`config.mk`:
```
export PLATFORM = asap7
export DESIGN_NAME = nibble_serial_addsub
export DESIGN_NICKNAME = d
export VERILOG_FILES = /design/src/rtl/nibble_serial_addsub.sv
export SDC_FILE = /design/constraint.sdc
export NUM_CORES = 1
export LEC_CHECK = 0
export BUFFER_PORTS_ARGS = -buffer_cell BUFx2_ASAP7_75t_R
export CAP_MARGIN = 20
export CORE_ASPECT_RATIO = 0.7
export CORE_MARGIN = 1
export CORE_UTILIZATION = 40
export CORNER = WC
export DETAILED_ROUTE_END_ITERATION = 10
export SLEW_MARGIN = 20
export SYNTH_ARGS = -nofsm -noshare
export SYNTH_HDL_FRONTEND = slang
export SYNTH_HIERARCHICAL = 1
export SYNTH_MINIMUM_KEEP_SIZE = 0
export SYNTH_SLANG_ARGS = --single-unit
```
`constraint.sdc`:
```
# times in ps, capacitances in fF
create_clock -name clk -period 860 [get_ports clk]
set_input_delay 43 -clock clk [delete_from_list [all_inputs] [get_ports clk]]
set_output_delay 43 -clock clk [all_outputs]
set_load 5 [all_outputs]
```
`src/rtl/nibble_serial_addsub.sv`:
```
// Nibble-serial W-bit add/subtract over one shared 4-bit ripple-carry slice, valid/ready on both sides.
// Define ADDSUB_OVF_EN to add the registered signed-overflow output V.

module four_bit_RCA_RCS (
   input  logic [3:0] A,
   input  logic [3:0] B,
   input  logic       Cin,
   input  logic       mode,
   output logic [3:0] S,
   output logic       Cout
);
   logic [3:0] bx;
   logic [4:0] c;

   // mode=1 inverts B and forces carry-in to 1, so chained subtraction must not use it
   always_comb begin
      bx   = B ^ {4{mode}};
      c    = '0;
      c[0] = mode | Cin;
      S    = '0;
      for (int unsigned i = 0; i < 4; i++) begin
         S[i]   = A[i] ^ bx[i] ^ c[i];
         c[i+1] = (A[i] & bx[i]) | (A[i] & c[i]) | (bx[i] & c[i]);
      end
      Cout = c[4];
   end
endmodule

module nibble_serial_addsub #(
   parameter int unsigned W = 16
) (
   input  logic         clk,
   input  logic         rst,
   input  logic         in_valid,
   output logic         in_ready,
   input  logic         mode,
   input  logic [W-1:0] A,
   input  logic [W-1:0] B,
   output logic         out_valid,
   input  logic         out_ready,
   output logic [W-1:0] S,
   output logic         Cout,
`ifdef ADDSUB_OVF_EN
   output logic         V,
`endif
   output logic         busy
);
   localparam int unsigned NIB = W / 4;
   localparam int unsigned IW  = (NIB > 1) ? $clog2(NIB) : 1;
   localparam logic [IW-1:0] LAST = IW'(NIB - 1);

   typedef enum logic [1:0] {IDLE, RUN, DONE} state_t;

   state_t        state, state_next;
   logic [W-1:0]  a_q, bx_q;
   logic          carry;
   logic [IW-1:0] idx;
   logic [3:0]    a_nib, bx_nib, slice_s;
   logic          slice_cout;
   logic          last;

   assign last = (idx == LAST);

   always_comb begin
      a_nib  = '0;
      bx_nib = '0;
      for (int unsigned n = 0; n < NIB; n++) begin
         if (idx == IW'(n)) begin
            a_nib  = a_q[4*n +: 4];
            bx_nib = bx_q[4*n +: 4];
         end
      end
   end

   four_bit_RCA_RCS u_slice (
      .A    (a_nib),
      .B    (bx_nib),
      .Cin  (carry),
      .mode (1'b0),
      .S    (slice_s),
      .Cout (slice_cout)
   );

   always_ff @(posedge clk) begin
      if (rst) state <= IDLE;
      else     state <= state_next;
   end

   always_comb begin
      state_next = state;
      in_ready   = 1'b0;
      out_valid  = 1'b0;
      busy       = 1'b0;
      case (state)
         IDLE: begin
            in_ready = 1'b1;
            if (in_valid) state_next = RUN;
         end
         RUN: begin
            busy = 1'b1;
            if (last) state_next = DONE;
         end
         DONE: begin
            out_valid = 1'b1;
            if (out_ready) state_next = IDLE;
         end
         default: state_next = IDLE;
      endcase
   end

   always_ff @(posedge clk) begin
      if (rst) begin
         a_q   <= '0;
         bx_q  <= '0;
         carry <= 1'b0;
         idx   <= '0;
         S     <= '0;
         Cout  <= 1'b0;
`ifdef ADDSUB_OVF_EN
         V     <= 1'b0;
`endif
      end else begin
         case (state)
            IDLE: begin
               if (in_valid) begin
                  a_q   <= A;
                  bx_q  <= mode ? ~B : B;
                  carry <= mode;
                  idx   <= '0;
               end
            end
            RUN: begin
               for (int unsigned n = 0; n < NIB; n++) begin
                  if (idx == IW'(n)) S[4*n +: 4] <= slice_s;
               end
               carry <= slice_cout;
               if (last) begin
                  Cout <= slice_cout;
`ifdef ADDSUB_OVF_EN
                  V    <= (a_nib[3] == bx_nib[3]) && (slice_s[3] != a_nib[3]);
`endif
               end else begin
                  idx <= idx + 1'b1;
               end
            end
            default: ;
         endcase
      end
   end
endmodule

```
After elaboration in Yosys (flattened, before gate mapping) --
Index checks and enable logic that the tools add are counted.
Storage, ports and cells: register bits after elaboration 54, word-level logic and storage cells 81
Operators by class: add/sub/neg operators 1, eq/ne operators 9, muxes and demuxes 21, bitwise gates (word level) 29, reduce and logical (&&, ||, !) cells 11
Operator list (number):
- two-way mux 4 bit | 8
- two-way mux 16 bit | 1
- NOT 16 bit | 1
- AND 1 bit | 12
- AND reduction 2 bit | 6
- two-way mux 2 bit | 5
- inequality test 2 bit, second input constant | 4
- bitwise OR 1 bit | 8
- bitwise XOR 1 bit | 8
- == test 2 bit, second input constant | 3
- case mux 2 bit (3 select lines) | 1
- AND reduction 3 bit | 2
- == test 2 x 1 -> 1 bit, second input constant | 2
- zero test 2 bit | 2
- two-way mux 1 bit | 4
- case mux 2 bit (2 select lines) | 1
- adder 2 x 1 -> 2 bit, second input constant | 1
- case mux 1 bit (2 select lines) | 1
- nonzero test 2 bit | 1

Logic depth before layout (Yosys ltp) --
Gate-level depths: netlist (run 1).
depth after elaboration 18, gate-level depth with buffers 16

Modules after synthesis --
Netlist (run 1), hierarchy kept.
Modules (own cells, without submodules):
- nibble_serial_addsub | times used 1, cells each 345, area an instance 43.784 um^2, sequential area each 15.746 um^2
- four_bit_RCA_RCS | times used 1, cells each 19, area an instance 2.158 um^2, sequential area each 0.000 um^2

Worst setup path after synthesis (run 1) --
Ideal clock, no wire load.
path kind register to register, start register idx[0], end register S[11], data arrival time 720.6 ps, path slack 130.9 ps, stages on the path, launching flop included 17, clock period less this slack 729.1 ps, cell sequence DFFHQNx1 BUFx6f BUFx2 NAND2x1 OA211x2 AO21x1 AO21x1 AO221x1 FAx1 INVx1 FAx1 INVx1 FAx1 INVx1 OR5x1 OA211x2 BUFx2
Between the ends: word-level cells in the longest chain between the ends 15, elaborated cells on any way between the ends 30
RTL lines:
- start, declared | RTL line 57 | logic [IW-1:0] idx;
- start signal, assigned | RTL line 143 | idx <= idx + 1'b1;
- zero test 2 bit | RTL line 68 | if (idx == IW'(n)) begin
- two-way mux 4 bit (3 in series) | RTL line 68
- two-way mux 4 bit (*) | RTL line 68
- net bx_nib[0] | RTL line 58 | logic [3:0] a_nib, bx_nib, slice_s;
- AND 1 bit | RTL line 23 | c[i+1] = (A[i] & bx[i]) | (A[i] & c[i]) | (bx[i] & c[i]);
- bitwise OR 1 bit | RTL line 23
- bitwise OR 1 bit (*) | RTL line 23
- AND 1 bit | RTL line 23
- bitwise OR 1 bit | RTL line 23
- bitwise OR 1 bit (*) | RTL line 23
- AND 1 bit | RTL line 23
- bitwise OR 1 bit | RTL line 23
- bitwise OR 1 bit (*) | RTL line 23
- bitwise XOR 1 bit (*) | RTL line 22 | S[i] = A[i] ^ bx[i] ^ c[i];
- net slice_s[3] | RTL line 58
- end signal, assigned by index | RTL line 134 | if (idx == IW'(n)) S[4*n +: 4] <= slice_s;
- end, declared | RTL line 41 | output logic [W-1:0] S,
The timed path passes the listed nets; every way through them passes the cells marked *. A chain may end at the register's enable or synchronous reset.

Worst setup path after layout (run 1) --
Same ends and word-level chain as after synthesis.

==> results of run 1 <==
worst min-delay path by stage:
stage          depth (start not counted)  endpoint  startpoint
4_1_cts                                2    a_q[8]        A[8]
2_1_floorplan                          2      S[0]         rst
3_3_place_gp                           2      S[3]         rst
5_1_grt                                3      S[3]         rst
3_5_place_dp                           2      S[2]         rst
6_report                               3      S[1]         rst
power by group:
group / switching, mW / leakage (nW) / total (mW) / internal, mW
Clock: 0.0180 / 12.1 / 0.0292 / 0.0112
Combinational: 0.0174 / 402 / 0.0361 / 0.0182
Sequential: 0.00405 / 148 / 0.0679 / 0.0637
cells by family (layout without fill, tap and decap cells):
kind of cell	count (synthesis)	in the layout	synth area share, %
compound gates	81	81	20.37
flops	54	54	34.27
buf+inv	118	129	18.66
other cells	1	4	0.09521
fa+ha+maj	3	3	1.333
xor+xnor	21	21	7.363
simple gates	86	86	17.90
cells in the final DEF, fill, tap and decap left out, drive strengths merged, types with 3 or more instances in the layout:
master / synthesis / layout
BUF: 75 / 85
OA211: 54 / 54
DFFHQN: 54 / 54
INV: 43 / 44
NAND2: 41 / 41
XOR2: 19 / 19
AO21: 11 / 11
OR2: 9 / 9
OAI21: 8 / 8
OR5: 8 / 8
AND2: 6 / 6
OR4: 6 / 6
AND3: 4 / 4
AND5: 4 / 4
AOI211: 4 / 4
TIELO: 1 / 4
FA: 3 / 3
AND4: 3 / 3
state kept, by name, indices dropped and copies added (netlist names):
name / count
bx_q: 16
a_q: 16
state: 2
S: 16
carry: 1
idx: 2
Cout: 1
critical path: stages, from the launching register on:
cell and delay [ps]:
DFFHQNx2 154, INVx3 69, OAI21x1 25, AO21x1 48, AO21x1 37, AO221x1 52
FAx1 37, INVx1 30, FAx1 40, INVx1 27, FAx1 56, INVx1 35
OR5x1 64, OA211x2 56
stage by stage:
stage | hold WS [ps] | utilization (%) | setup WS [ps] | instance area [um2]
after floorplan | 74.57 | - | 130.9 | 46.07
after global placement | 81.84 | 41.54 | 139.5 | 45.74
after detailed placement | 80.95 | 41.86 | 129.4 | 46.09
after CTS | 0.07410 | 43.55 | 122.2 | 47.95
after global routing | 4.928 | 43.68 | 89.12 | 48.10
final | 5.832 | 43.68 | 121.2 | 48.10
layout make-up:
class                      count  share of cell area [%]
multi-input combinational    191                   44.86
sequential                    54                   32.77
timing repair buffer          78                   12.34
inverter                      43                   4.183
tap                           64                   3.880
clock buffer                   7                   1.455
tie                            4                  0.3637
clock inverter                 1                  0.1516
layer usage:
metal	vias to the layer above	wire [um]
M1	1190	-
M2	1560	367
M3	128	312
M4	31	68
M5	0	29
M6	0	0
M7	-	0
repair_timing:
action | CTS | global route
endpoints found under the hold margin | 18 | 2
hold buffers | 15 | 2
setup buffers | 0 | 0
==> impl_metrics.env, run 1 <==
export IMPL_ys_types=34
export IMPL_initialDrtViolationCount=72
export IMPL_min_path_type="primary input to register"
export IMPL_syn2layout_area_growth_pct=4.696
export IMPL_drtAntennaViolNets=0
export IMPL_use_m4_pct=2.469
export IMPL_multiInputGateArea_um2=21.58
export IMPL_cts_resized=0
export IMPL_io_pins=57
export IMPL_reg2reg_slack_ps=121
export IMPL_grtUsageTotal_pct=5.916
export IMPL_yosysSeqAreaShare_pct=34.27
export IMPL_maxSlewHeadroom_pct=26.20
export IMPL_n_fill_cell=568
export IMPL_cts_buffers=5
export IMPL_start_kind="register"
export IMPL_timing_final_crit_period_ps=738.8
export IMPL_finalCritPeriodShare_pct=85.90
export IMPL_drt_first_pass_iters=4
export IMPL_diodes=0
export IMPL_rsz0062_at_grt="false"
export IMPL_synth_largest_area_cell="DFFHQNx1"
export IMPL_powerDensity_nw_per_um2=2769
export IMPL_grt_util_m3_pct=9.136
export IMPL_rr_worst_depth=13
export IMPL_maxCapViolations=0
export IMPL_cts_tree="built"
export IMPL_finalSetupViolations=0
export IMPL_startpoint="idx[0]"
export IMPL_hold_viol=0
export IMPL_synthTopCellsByArea="DFFHQNx1 34%, OA211x2 14%, NAND2x1 7.8%, BUFx2 6.8%, XOR2x2 6.6%"
export IMPL_yosysTopAreaCellShare_pct=34.27
export IMPL_wire_per_inst_um=1.760
export IMPL_cts_max_path_buffers=2
export IMPL_avgSynthCellArea_um2=0.1262
export IMPL_clk_pin_slew_ps=43
export IMPL_drive_above_1_share_pct=48.94
export IMPL_crit_required_ps=942
export IMPL_leakagePower_nw=562.0
export IMPL_ff_latch_area_um2=15.76
export IMPL_core_um2=110.1
export IMPL_fin_setup_tns_ps=0
export IMPL_fin_skew_ps=7.050
export IMPL_grt_ovfl_total=0
export IMPL_r2r_end="S[11]"
export IMPL_synth_top_flop_cell="DFFHQNx1"
export IMPL_post_dp_hpwl_um=547.7
export IMPL_crit_fanout=20
export IMPL_grt_max_degree=51
export IMPL_syn_cell_area_um2=45.94
export IMPL_final_cells=442
export IMPL_clkLatencyLatePin_ps=86
export IMPL_cp_endpoint="S[11]"
export IMPL_place_port_buffers=56
export IMPL_fmax_mhz=1354
export IMPL_gp_congestion=0.5152
export IMPL_power_total_uw=133.2
export IMPL_ir_drop_mv=0.7002
export IMPL_end_kind="register"
export IMPL_htreeDepth=2
export IMPL_dp_cells=417
export IMPL_num_vias=2909
export IMPL_report_final_slew_viol_count=0
export IMPL_worst_slew_pin_slew_ps=236.2
export IMPL_die_area_um2=162.4
export IMPL_ys_ff_latch=54
export IMPL_initial_utilization_pct=41.72
export IMPL_status="finished clean"
export IMPL_critical_path_class="register to register"
export IMPL_syn_inst=364
export IMPL_num_rows=32
export IMPL_synthArstFlopShare_pct=0
export IMPL_drc=0
export IMPL_yosys_warnings=33
export IMPL_wl_um=778
export IMPL_gr_usage_m2_pct=15.68
export IMPL_clock_sinks=54
export IMPL_grt_pass1_wl_mm=1.244
export IMPL_via_per_inst=6.581
export IMPL_top_usage_layer="M2"
export IMPL_synth_common_cells="54 x DFFHQNx1, 54 x OA211x2, 43 x BUFx2"
export IMPL_die_width_um=14.81
export IMPL_cts_root_buf="BUFx4"
export IMPL_fp_dieH_um=10.97
export IMPL_cp_arrival_ps=821
export IMPL_worstReg2RegStart="idx[0]"
export IMPL_grt_pass1_vias=2639
export IMPL_fin_nets=417
Note: power is estimated with default switching activity, not from simulation.
==> run 2: changes to the inputs <==
--- a/config.mk
+++ b/config.mk
@@ -9,9 +9,10 @@
 export CAP_MARGIN = 20
 export CORE_ASPECT_RATIO = 0.7
 export CORE_MARGIN = 1
-export CORE_UTILIZATION = 40
+export CORE_UTILIZATION = 45
 export CORNER = WC
 export DETAILED_ROUTE_END_ITERATION = 10
+export PLACE_DENSITY = 0.67
 export SLEW_MARGIN = 20
 export SYNTH_ARGS = -nofsm -noshare
 export SYNTH_HDL_FRONTEND = slang
==> constraint.sdc (replaced) <==
# times in ps, capacitances in fF
create_clock -name clk -period 860 [get_ports clk]
set_input_delay 86 -clock clk [delete_from_list [all_inputs] [get_ports clk]]
set_output_delay 86 -clock clk [all_outputs]
set_load 5 [all_outputs]
==> impl_metrics.env, run 2 (same netlist as run 1, synthesis figures left out) <==
export IMPL_status="finished clean"
export IMPL_min_path_type="primary input to register"
export IMPL_num_vias=2793
export IMPL_fp_dieH_um=10.45
export IMPL_clock_sinks=54
export IMPL_crit_fanout=19
export IMPL_power_total_uw=135.5
export IMPL_postCtsHoldBufs=0
export IMPL_cp_arrival_ps=810
export IMPL_cts_buffers=5
export IMPL_cts_tree="built"
export IMPL_post_dp_hpwl_um=539.7
export IMPL_clk_pin_slew_ps=45
export IMPL_worstPathCellList="INVx3, OAI21x1, AO21x1, AO21x1, AO221x1, FAx1, INVx1, FAx1, INVx1, FAx1, INVx1, OR5x1, OA211x2"
export IMPL_end_kind="register"
export IMPL_start_kind="register"
export IMPL_finalCritPeriodShare_pct=84.78
export IMPL_drt_first_pass_iters=4
export IMPL_reg2reg_slack_ps=131
export IMPL_cpMaxStageDelayCell="DFFHQNx2"
export IMPL_cts_max_path_buffers=2
export IMPL_timing_final_crit_period_ps=729.1
export IMPL_syn2layout_area_growth_pct=2.252
export IMPL_rsz0062_at_grt="false"
export IMPL_hold_viol=0
export IMPL_grtUsageTotal_pct=6.417
export IMPL_ir_drop_mv=0.8662
export IMPL_fmax_mhz=1372
export IMPL_initial_utilization_pct=45.58
export IMPL_worst_slew_pin_slew_ps=236.9
export IMPL_top_regs="S: 16 flops, a_q: 16 flops, bx_q: 16 flops"
export IMPL_grt_max_degree=51
export IMPL_worstReg2RegStart="idx[0]"
export IMPL_drc=0
export IMPL_fin_setup_tns_ps=0
export IMPL_gp_congestion=0.5359
export IMPL_fin_nets=401
export IMPL_die_area_um2=147.1
export IMPL_num_rows=31
export IMPL_htreeDepth=2
export IMPL_critical_path_class="register to register"
export IMPL_die_width_um=14.08
export IMPL_clkLatencyLatePin_ps=87
export IMPL_r2r_end="S[11]"
export IMPL_grt_pass1_wl_mm=1.220
export IMPL_cts_setup_buffers=0
export IMPL_diodes=0
export IMPL_wire_per_inst_um=1.759
export IMPL_maxSlewHeadroom_pct=25.96
export IMPL_hold_depth=2
export IMPL_maxCapViolations=0
export IMPL_powerDensity_nw_per_um2=2884
export IMPL_post_route_util_pct=46.61
export IMPL_io_pins=57
export IMPL_finalSetupViolations=0
export IMPL_core_um2=100.8
export IMPL_fin_skew_ps=7.325
export IMPL_holdPathEnd="S[2]"
export IMPL_whs_ps=26.80
export IMPL_place_port_buffers=56
export IMPL_min_from="rst"
export IMPL_report_final_slew_viol_count=0
export IMPL_grt_ovfl_total=0
export IMPL_wl_um=746
export IMPL_leakagePower_nw=549.7
export IMPL_drive_above_1_share_pct=46.69
export IMPL_final_common_cell="BUFx2"
export IMPL_rr_worst_depth=13
export IMPL_cts_root_buf="BUFx4"
export IMPL_cts_resized=0
export IMPL_mostFrequentLayoutCells="60 x BUFx2, 54 x OA211x2, 53 x DFFHQNx1"
export IMPL_drtAntennaViolNets=0
export IMPL_grt_pass1_vias=2633
export IMPL_initialDrtViolationCount=77
export IMPL_via_per_inst=6.587
export IMPL_critical_path_max_stage_delay_ps=155
export IMPL_crit_required_ps=941
==> run 2: cell count changes in the layout (fill, tap and decap cells not counted), sizes merged <==
cell | before | now
BUF | 85 | 70
INV | 44 | 43
==> run 2: cell type report <==
cell class              instances  area (um2)
repair buffers                 62       4.739
well taps                      62       1.808
multi-input cells             191       21.58
flip-flops and latches         54       15.76
inverters                      43       2.012
clock buffers                   8      0.9040
fillers                       536       53.81
tie cells                       4      0.1750
==> run 2: report_power, final <==
part	total, mW	switching [mW]	internal [mW]
Clock	0.0323	0.0176	0.0146
Sequential	0.0679	0.00399	0.0637
Combinational	0.0354	0.0175	0.0175
==> run 2: critical path: cells and delay by family (launching register included) <==
family          cells  cell delay (ps)
compound gates      5              218
fa+ha+maj           3              130
simple gates        1               63
buf+inv             4              157
flops               1              155
==> run 2: metal layers <==
layer  vias up  GRT usage, %  routed length, um
M2        1464         16.08                344
M7           -             0                  0
M5           0         2.340                 31
M1        1158             -                  -
M6           0             0                  0
M3         135         10.73                310
M4          36         2.553                 60
==> run 2: how the worst max path moves through the flow <==
stage               endpoint  slack, ps  startpoint  depth (start not counted)
detailed placement     S[11]        139      idx[0]                         13
global placement       S[11]        148      idx[0]                         13
finish                 S[11]        131      idx[0]                         13
floorplan              S[11]        131      idx[0]                         16
CTS                    S[11]        130      idx[0]                         13
global route           S[11]         97      idx[0]                         13
==> run 2: through the flow <==
step                      setup slack (ps)  instances  instance area [um2]
final                                130.9        424                46.98
after detailed placement             138.9        416                46.07
after global routing                 96.57        424                46.98
after global placement               147.8        414                45.72
after floorplan                      130.9        367                46.07
after CTS                            130.3        424                46.98
==> run 3: changes to the inputs <==
--- a/config.mk
+++ b/config.mk
@@ -12,7 +12,7 @@
 export CORE_UTILIZATION = 45
 export CORNER = WC
 export DETAILED_ROUTE_END_ITERATION = 10
-export PLACE_DENSITY = 0.67
+export PLACE_DENSITY = 0.7
 export SLEW_MARGIN = 20
 export SYNTH_ARGS = -nofsm -noshare
 export SYNTH_HDL_FRONTEND = slang
==> constraint.sdc (replaced) <==
# times in ps, capacitances in fF
create_clock -name clk -period 610 [get_ports clk]
set_input_delay 61 -clock clk [delete_from_list [all_inputs] [get_ports clk]]
set_output_delay 61 -clock clk [all_outputs]
set_load 5 [all_outputs]
==> impl_metrics.env, run 3 (same netlist as run 1, synthesis figures left out) <==
export IMPL_drive_above_1_share_pct=48.94
export IMPL_die_area_um2=147.1
export IMPL_final_common_cell="BUFx2"
export IMPL_wl_m3_um=318
export IMPL_rsz0062_at_grt="true"
export IMPL_grt_max_degree=55
export IMPL_cts_root_buf="BUFx4"
export IMPL_fin_skew_ps=5.778
export IMPL_hold_viol=0
export IMPL_top_regs="S: 16 flops, a_q: 16 flops, bx_q: 16 flops"
export IMPL_fp_dieH_um=10.45
export IMPL_grtUsageTotal_pct=6.488
export IMPL_htreeDepth=2
export IMPL_maxSlewHeadroom_pct=35.32
export IMPL_clock_sinks=54
export IMPL_cts_buffers=5
export IMPL_cpMaxStageDelayCell="DFFHQNx2"
export IMPL_fin_setup_tns_ps=-172.4
export IMPL_cp_arrival_ps=736
export IMPL_io_pins=57
export IMPL_ff_latch_area_um2=15.76
export IMPL_gp_congestion=0.5268
export IMPL_drc=0
export IMPL_post_route_util_pct=47.63
export IMPL_maxCapViolations=0
export IMPL_post_dp_hpwl_um=547.5
export IMPL_fin_nets=415
export IMPL_worst_slew_pin_slew_ps=207.0
export IMPL_end_kind="register"
export IMPL_initial_utilization_pct=45.58
export IMPL_wl_m4_um=58
export IMPL_grt_ovfl_total=0
export IMPL_num_vias=2826
export IMPL_drt_first_pass_iters=3
export IMPL_cts_tree="built"
export IMPL_wire_per_inst_um=1.710
export IMPL_crit_required_ps=691
export IMPL_start_kind="register"
export IMPL_critical_path_class="register to register"
export IMPL_grt_pass1_wl_mm=1.248
export IMPL_finalCritPeriodShare_pct=107.3
export IMPL_status="finished with violations"
export IMPL_core_um2=100.8
export IMPL_crit_buf_inv=4
export IMPL_powerDensity_nw_per_um2=3898
export IMPL_leakagePower_nw=573.2
export IMPL_finalSetupViolations=5
export IMPL_wl_um=749
export IMPL_drtAntennaViolNets=0
export IMPL_die_width_um=14.08
export IMPL_clkLatencyLatePin_ps=85
export IMPL_worstPathCellList="BUFx6f, NAND2x1, OA211x2, AO21x1, AO21x1, AO221x1, FAx1, INVx1, FAx1, INVx1, FAx1, INVx1, OR5x1, OA211x2"
export IMPL_whs_ps=19.53
export IMPL_cts_max_path_buffers=2
export IMPL_report_final_slew_viol_count=0
export IMPL_ir_drop_mv=0.9753
export IMPL_fin_ws_ps=-44.55
export IMPL_min_path_type="primary input to register"
export IMPL_place_port_buffers=56
export IMPL_via_per_inst=6.452
export IMPL_fmax_mhz=1528
export IMPL_clk_pin_slew_ps=43
export IMPL_n_fill_cell=522
export IMPL_num_rows=31
export IMPL_syn2layout_area_growth_pct=4.505
export IMPL_crit_fanout=6
export IMPL_mostFrequentLayoutCells="73 x BUFx2, 54 x OA211x2, 53 x DFFHQNx1"
export IMPL_grt_pass1_vias=2714
export IMPL_crit_family="compound AO/OA/AOI/OAI gates"
export IMPL_diodes=0
export IMPL_timing_final_crit_period_ps=654.5
export IMPL_wl_m2_um=339
export IMPL_critical_path_max_stage_delay_ps=98
export IMPL_multiInputGateArea_um2=21.64
export IMPL_initialDrtViolationCount=59
export IMPL_violations="setup timing"
run 3: cell type report:
| cell class | count | share of cell area (%) |
|---|---|---|
| flip-flops and latches | 54 | 32.83 |
| multi-input cells | 191 | 45.07 |
| inverters | 43 | 4.251 |
| well taps | 62 | 3.766 |
| repair buffers | 76 | 12.21 |
| clock buffers | 8 | 1.518 |
| tie cells | 4 | 0.3644 |
run 3: final timing paths:
path | start | endpoint | slack (ps) | cells past startpoint
max reg2reg | idx[0] | S[7] | -45 | 14
min | A[6] | a_q[6] | 20 | 2
min reg2reg | S[3] | S[3] | 87 | 1
max | idx[0] | S[7] | -45 | 14
run 3: metal layers:
metal | vias to the layer above | part of all wire, % | GRT usage [%]
M1 | 1186 | - | -
M2 | 1478 | 45 | 16.22
M3 | 126 | 42 | 10.64
M4 | 36 | 7.7 | 2.526
M5 | 0 | 4.4 | 2.739
M6 | 0 | 0 | 0
M7 | - | 0 | 0
run 3: report_power, final:
group | total, mW | switching, mW | leakage, nW | internal (mW)
registers | 0.0944 | 0.00437 | 148 | 0.0899
clock network | 0.0396 | 0.0242 | 11.1 | 0.0154
logic | 0.0531 | 0.0263 | 414 | 0.0264
total | 0.187 | 0.0549 | 573 | 0.132
run 3: worst register-to-register path: cells and delay by family (launching register included):
family	cells	stage delay [ps]
fa+ha+maj	3	122
buf+inv	4	124
simple gates	2	74
compound gates	5	236
flops	1	98
run 3: what timing repair did:
item / 4_1_cts / 5_1_grt
gates resized for setup: 0 / 4
hold buffers: 0 / 1
setup buffers: 0 / 1
hold endpoints to repair: 0 / 4
gates cloned: 0 / 0
setup endpoints to repair: 5 / 8
pin swaps: 0 / 1
run 3: metrics by stage:
stage	instances	worst slack, ps	instance area (um2)	power (mW)
after floorplan	367	-81.39	46.41	0.1478
after global placement	428	-31.71	46.96	0.1499
after detailed placement	428	-37.82	46.96	0.1501
after CTS	436	-44.12	47.69	0.1876
after global routing	438	-63.40	48.01	0.1940
final	438	-44.55	48.01	0.1871
